### src/rtl/mem_stage.sv
// Memory-access stage: performs byte-serial loads and stores over a byte-wide
// synchronous RAM port and stalls the pipeline while an access is in flight.
module mem_stage (
  input  logic        clk,
  input  logic        rst,
  input  logic [4:0]  wd_i,
  input  logic        wreg_i,
  input  logic [31:0] wdata_i,
  input  logic [31:0] mem_addr_i,
  input  logic [31:0] store_data_i,
  input  logic [31:0] inst_i,
  input  logic [7:0]  mem_din_i,
  output logic [31:0] mem_a_o,
  output logic [7:0]  mem_dout_o,
  output logic        mem_wr_o,
  output logic [4:0]  wd_o,
  output logic        wreg_o,
  output logic [31:0] wdata_o,
  output logic        stall_req_o
);

  typedef enum logic [1:0] {
    S_IDLE,
    S_ACCESS,
    S_DONE
  } state_t;

  localparam logic [6:0] OP_LOAD  = 7'b0000011;
  localparam logic [6:0] OP_STORE = 7'b0100011;

  state_t      r_state;
  logic [2:0]  r_cnt;
  logic [31:0] r_buf;

  logic [6:0]  w_opcode;
  logic [2:0]  w_funct3;
  logic        w_isLoad;
  logic        w_isStore;
  logic [2:0]  w_size;
  logic [2:0]  w_idx;
  logic [31:0] w_addr;
  logic [7:0]  w_storeByte;
  logic [1:0]  w_bufIdx;
  logic [31:0] w_extData;
  logic        w_unusedInstBits;

  assign w_opcode = inst_i[6:0];
  assign w_funct3 = inst_i[14:12];
  assign w_unusedInstBits = ^{inst_i[31:15], inst_i[11:7]};

  always_comb begin
    w_isLoad  = 1'b0;
    w_isStore = 1'b0;
    if (w_opcode == OP_LOAD) begin
      case (w_funct3)
        3'b000, 3'b001, 3'b010, 3'b100, 3'b101: w_isLoad = 1'b1;
        default:                                w_isLoad = 1'b0;
      endcase
    end
    if (w_opcode == OP_STORE) begin
      case (w_funct3)
        3'b000, 3'b001, 3'b010: w_isStore = 1'b1;
        default:                w_isStore = 1'b0;
      endcase
    end
  end

  always_comb begin
    case (w_funct3[1:0])
      2'b00:   w_size = 3'd1;
      2'b01:   w_size = 3'd2;
      default: w_size = 3'd4;
    endcase
  end

  // Byte index being addressed this cycle: 0 on the IDLE cycle, cnt afterwards.
  always_comb begin
    w_idx = 3'd0;
    if (r_state == S_ACCESS) w_idx = r_cnt;
  end

  assign w_addr   = mem_addr_i + {29'd0, w_idx};
  assign w_bufIdx = r_cnt[1:0] - 2'd1;

  always_comb begin
    case (w_idx[1:0])
      2'd0:    w_storeByte = store_data_i[7:0];
      2'd1:    w_storeByte = store_data_i[15:8];
      2'd2:    w_storeByte = store_data_i[23:16];
      default: w_storeByte = store_data_i[31:24];
    endcase
  end

  always_comb begin
    case (w_funct3)
      3'b000:  w_extData = {{24{r_buf[7]}}, r_buf[7:0]};
      3'b001:  w_extData = {{16{r_buf[15]}}, r_buf[15:0]};
      3'b100:  w_extData = {24'd0, r_buf[7:0]};
      3'b101:  w_extData = {16'd0, r_buf[15:0]};
      default: w_extData = r_buf;
    endcase
  end

  always_ff @(posedge clk) begin
    if (rst) begin
      r_state <= S_IDLE;
      r_cnt   <= 3'd0;
      r_buf   <= 32'd0;
    end else begin
      case (r_state)
        S_IDLE: begin
          if (w_isLoad) begin
            r_buf   <= 32'd0;
            r_cnt   <= 3'd1;
            r_state <= S_ACCESS;
          end else if (w_isStore) begin
            r_cnt   <= 3'd1;
            r_state <= (w_size == 3'd1) ? S_DONE : S_ACCESS;
          end
        end
        S_ACCESS: begin
          // Load data returns one cycle after its address, hence byte cnt-1.
          if (w_isLoad) begin
            case (w_bufIdx)
              2'd0:    r_buf[7:0]   <= mem_din_i;
              2'd1:    r_buf[15:8]  <= mem_din_i;
              2'd2:    r_buf[23:16] <= mem_din_i;
              default: r_buf[31:24] <= mem_din_i;
            endcase
            if (r_cnt == w_size) r_state <= S_DONE;
            else                 r_cnt   <= r_cnt + 3'd1;
          end else if (w_isStore) begin
            if (r_cnt == w_size - 3'd1) r_state <= S_DONE;
            else                        r_cnt   <= r_cnt + 3'd1;
          end else begin
            r_state <= S_IDLE;
          end
        end
        S_DONE: begin
          r_state <= S_IDLE;
          r_cnt   <= 3'd0;
        end
        default: begin
          r_state <= S_IDLE;
          r_cnt   <= 3'd0;
        end
      endcase
    end
  end

  always_comb begin
    mem_a_o     = 32'd0;
    mem_dout_o  = 8'd0;
    mem_wr_o    = 1'b0;
    wd_o        = 5'd0;
    wreg_o      = 1'b0;
    wdata_o     = 32'd0;
    stall_req_o = 1'b0;
    if (!rst) begin
      case (r_state)
        S_IDLE: begin
          if (w_isLoad || w_isStore) begin
            stall_req_o = 1'b1;
            wd_o        = wd_i;
            mem_a_o     = w_addr;
            if (w_isStore) begin
              mem_wr_o   = 1'b1;
              mem_dout_o = w_storeByte;
            end
          end else begin
            wd_o    = wd_i;
            wreg_o  = wreg_i;
            wdata_o = wdata_i;
          end
        end
        S_ACCESS: begin
          stall_req_o = 1'b1;
          wd_o        = wd_i;
          if (w_isLoad && (r_cnt < w_size)) begin
            mem_a_o = w_addr;
          end
          if (w_isStore) begin
            mem_wr_o   = 1'b1;
            mem_a_o    = w_addr;
            mem_dout_o = w_storeByte;
          end
        end
        S_DONE: begin
          wd_o = wd_i;
          if (w_isLoad) begin
            wreg_o  = wreg_i;
            wdata_o = w_extData;
          end
        end
        default: begin
          stall_req_o = 1'b0;
        end
      endcase
    end
  end

endmodule
### config.mk
export PLATFORM = ihp-sg13g2
export DESIGN_NAME = mem_stage
export DESIGN_NICKNAME = d
export VERILOG_FILES = /design/src/rtl/mem_stage.sv
export SDC_FILE = /design/constraint.sdc
export NUM_CORES = 1
export LEC_CHECK = 0
export ABC_AREA = 1
export BUFFER_PORTS_ARGS = -buffer_cell sg13g2_buf_2
export CELL_PAD_IN_SITES_DETAIL_PLACEMENT = 1
export CELL_PAD_IN_SITES_GLOBAL_PLACEMENT = 1
export CORE_AREA = 18 18 156 159
export CTS_BUF_LIST = sg13g2_buf_2 sg13g2_buf_4 sg13g2_buf_8
export DETAILED_ROUTE_END_ITERATION = 8
export DIE_AREA = 0 0 174 177
export PLACE_DENSITY_LB_ADDON = 0.1
export SYNTH_ARGS = -nofsm -noshare
export SYNTH_HDL_FRONTEND = slang
export SYNTH_SLANG_ARGS = --single-unit
### constraint.sdc
create_clock -name clk -period 4.4 [get_ports clk]
set_input_delay 0.88 -clock clk [delete_from_list [all_inputs] [get_ports clk]]
set_output_delay 0.88 -clock clk [all_outputs]
set_load 0.01 [all_outputs]
==> summary.txt <==
Worst setup path
  • Worst setup SP type: primary input
  • Slowest stage delay, CP: 0.18 ns
  • Reg2Reg Depth: 8
  • Crit path launch: mem_addr_i[0]
  • R2R Path End: r_buf[27]$_SDFFE_PP0P_
  • Critical Path AT: 3.26 ns
  • Reg2reg setup slack: 2.90 ns
  • CP required: 3.52 ns
  • Maximum fanout along the worst path: 5
  • Critical setup path kind: in2out
  • CP max stage cell: nand4_1
  • R2r startpoint: r_cnt[0]$_SDFFE_PP0P_
  • CP Capture Type: primary output
  • Cells along the critical path: buf_2 > inv_1 > nor3_2 > nand3_1 > nand2_2 > nand4_1 > nor3_2 > nand4_1 > nor3_2 > nand3_1 > nor3_2 > nand3_1 > buf_4 > nor3_2 > buf_1 > inv_1 > nor2_1 > nand2_1 > a221oi_1 > buf_2
  • Most frequent cell on the critical path: nor3_2
  • Crit path to: mem_a_o[24]

Timing
  • Max-fanout violation count: 0
  • Fmax: 242 MHz
  • Fin crit share: 0.941
  • Final setup TNS: 0 ns
  • Setup Viol. Count Final: 0
  • Rel. slew slack: 0.733
  • Tmin final: 4.14 ns
  • Final Hold Violating Endpoints: 0
  • Worst-margin pin slew: 0.670 ns
  • Setup ws final: 0.261 ns
  • Max-slew violations: 0
  • Worst Skew: 0.00249 ns

Clocking
  • TritonCTS clock tree: built
  • Root Driver: buf_8
  • Htree depth: 3
  • Sink Count: 37
  • Clk pin slew, worst setup/hold paths: 0.03 ns
  • CTS buffer count: 9
  • Worst skew pair latency: 0.17 ns
  • Clock Path Buffers: 2
  • CTS Hold Bufs: 0

Place
  • RD Place Congestion: 0.594
  • DP Worst Slack: -0.0328 ns
  • Placed instance area: 8240 um2
  • Placed cells: 808
  • Hpwl dp: 17.7 mm
  • # port buffers: 201

Global routing
  • Antenna violations before repair: 0
  • Vias in the first global route: 4629
  • GRT overflow: 0
  • Largest net degree at the start of global routing: 9
  • First-pass GRT wire length: 31.3 mm
  • Global-route usage over all layers: 0.0884

Final layout
  • Multi-input gate area: 3580 um2
  • # diodes: 0
  • Fin cells: 829
  • Design Area, Final: 8550 um2
  • Sequential cell area: 1810 um2
  • Number of fill cells: 1550
  • Final net count: 972
  • Synth-to-Final Area Change: 39.2%
  • Fraction of layout cells with a size suffix above 1: 0.275

Synth
  • YS warnings: 1
  • Dominant cells by area after synthesis: dfrbpq_1, a21oi_1, nand2_1, o21ai_1, inv_1
  • Count of cell types in the netlist: 28
  • Cell taking the most area after synthesis: dfrbpq_1
  • #FFs+latches synth: 37
  • Mean Syn Cell Area: 10.9 um2
  • Post-Syn Area: 6150 um2
  • Mapped Cells: 565
  • Sequential share of the synthesized area: 0.295
  • Synth top area share: 0.295

Floorplanning
  • Die area: 30800 um2
  • Cell Rows: 37
  • Well Taps: 0
  • Die H: 177 um
  • I/O pin count: 224
  • Core area: 19300 um2
  • Starting Density: 0.319
  • Die X: 174 um

Power and ir drop
  • Internal: 0.662 mW
  • Gate power share: 0.132
  • Pleak: 618 nW
  • Seq pwr share: 0.566
  • PwrDens: 94.6 nW/um2
  • Switching Share: 0.181
  • Clk pwr share: 0.302
  • Total Power: 0.810 mW
  • Net Switching: 0.147 mW
  • Max VDD drop: 0.00128 V

Flow run
  • Max-cap violations: 0

Drt
  • Post-DRT Antenna Nets: 0
  • Final WL: 20.8 mm
  • Post-route DRC violation count: 0
  • Vias per cell: 5.35
  • Wire length per cell: 25.1 um
  • First drt pass iteration count: 4
  • Via count: 4434
  • 1st-iter DRT viols: 161

Worst hold path
  • Hold Path Class: reg2reg
  • Hold path depth: 2

Run status
  • Outcome: complete, no violations
## cell usage in the layout, fill, tap and decap left out
| cell | n |
|---|---|
| a21o_1 | 2 |
| a21oi_1 | 92 |
| a221oi_1 | 1 |
| a22oi_1 | 18 |
| and2_1 | 5 |
| and3_1 | 5 |
| buf_1 | 45 |
| buf_2 | 201 |
| buf_4 | 2 |
| buf_8 | 9 |
| dfrbpq_1 | 37 |
| inv_1 | 89 |
| inv_2 | 2 |
| nand2_1 | 97 |
| nand2_2 | 4 |
| nand2b_1 | 5 |
| nand3_1 | 13 |
| nand3b_1 | 1 |
| nand4_1 | 3 |
| nor2_1 | 51 |
| nor2_2 | 2 |
| nor2b_1 | 9 |
| nor2b_2 | 2 |
| nor3_1 | 21 |
| nor3_2 | 6 |
| nor4_1 | 2 |
| o21ai_1 | 64 |
| tiehi | 37 |
| xnor2_1 | 4 |
## synth_stat cells
library cell	number
a21oi_1	92
nor2b_1	9
nor4_1	2
tiehi	1
nor2_1	51
xnor2_1	4
a22oi_1	18
buf_1	29
o21ai_1	64
nand2b_1	5
buf_2	1
nor2_2	2
a21o_1	2
inv_1	86
dfrbpq_1	37
a221oi_1	1
and2_1	5
nand2_1	97
nand2_2	4
nor3_1	22
nor3_2	5
buf_8	2
nand3_1	13
inv_2	2
nor2b_2	2
nand3b_1	1
nand4_1	3
and3_1	5
## flip-flops by register name, indices dropped and copies added, names as in the netlist
name	count
r_state	2
r_buf	32
r_cnt	3
## critical path: cells and delay by family
kind | cells | cell delay [ns]
and+or+nand+nor | 13 | 1.74
buffers and inverters | 6 | 0.51
AOI/OAI and AO/OA | 1 | 0.15
## power groups by stage
stage	logic [mW]	clock network [mW]	registers, mW
final	0.107	0.245	0.458
after global routing	0.118	0.263	0.458
after CTS	0.107	0.249	0.458
after detailed placement	0.106	0	0.462
after global placement	0.102	0	0.462
after floorplan	0.0440	0	0.462
## repair_timing
action                                  CTS  global route
setup buffers                             1             8
endpoints found under the setup margin    2             9
resized for setup                         0             1
pin swaps                                 1             6
## cells by family after synthesis
| logic type | Yosys count | share of synthesized area |
|---|---|---|
| flops | 37 | 0.295 |
| xor+xnor | 4 | 0.00945 |
| other cells | 1 | 0.00118 |
| simple gates | 226 | 0.304 |
| buf+inv | 120 | 0.122 |
| compound gates | 177 | 0.269 |
## layer usage
metal,GRT usage,part of all wire,up-vias,routed length (um)
Metal1,-,-,2369,-
Metal2,0.226,0.54,2013,11300
Metal3,0.139,0.44,52,9260
Metal4,0,0.014,0,283
Metal5,0,0,-,0
## worst min path at each step
stage,to,start
after CTS,r_buf[0]$_SDFFE_PP0P_,r_buf[0]$_SDFFE_PP0P_
after floorplan,r_buf[0]$_SDFFE_PP0P_,r_buf[0]$_SDFFE_PP0P_
after global placement,r_buf[0]$_SDFFE_PP0P_,r_buf[0]$_SDFFE_PP0P_
after global routing,r_buf[5]$_SDFFE_PP0P_,r_buf[5]$_SDFFE_PP0P_
after detailed placement,r_buf[0]$_SDFFE_PP0P_,r_buf[0]$_SDFFE_PP0P_
final,r_buf[0]$_SDFFE_PP0P_,r_buf[0]$_SDFFE_PP0P_
## per-stage QoR
stage	util	hold WS [ns]
finish	0.444	0.290
global route	0.444	0.310
CTS	0.440	0.293
detailed placement	0.428	0.286
global placement	0.428	0.278
floorplan	-	0.266
## area by class of cell
type                            count  share of cell area
Clock buffer                        9              0.0248
Clock inverter                      3             0.00191
Inverter                           88              0.0564
Multi-Input combinational cell    407               0.419
Sequential cell                    37               0.212
Tie cell                           37              0.0314
Timing Repair Buffer              248               0.255
No activity file was read; power rests on OpenSTA's default activity.
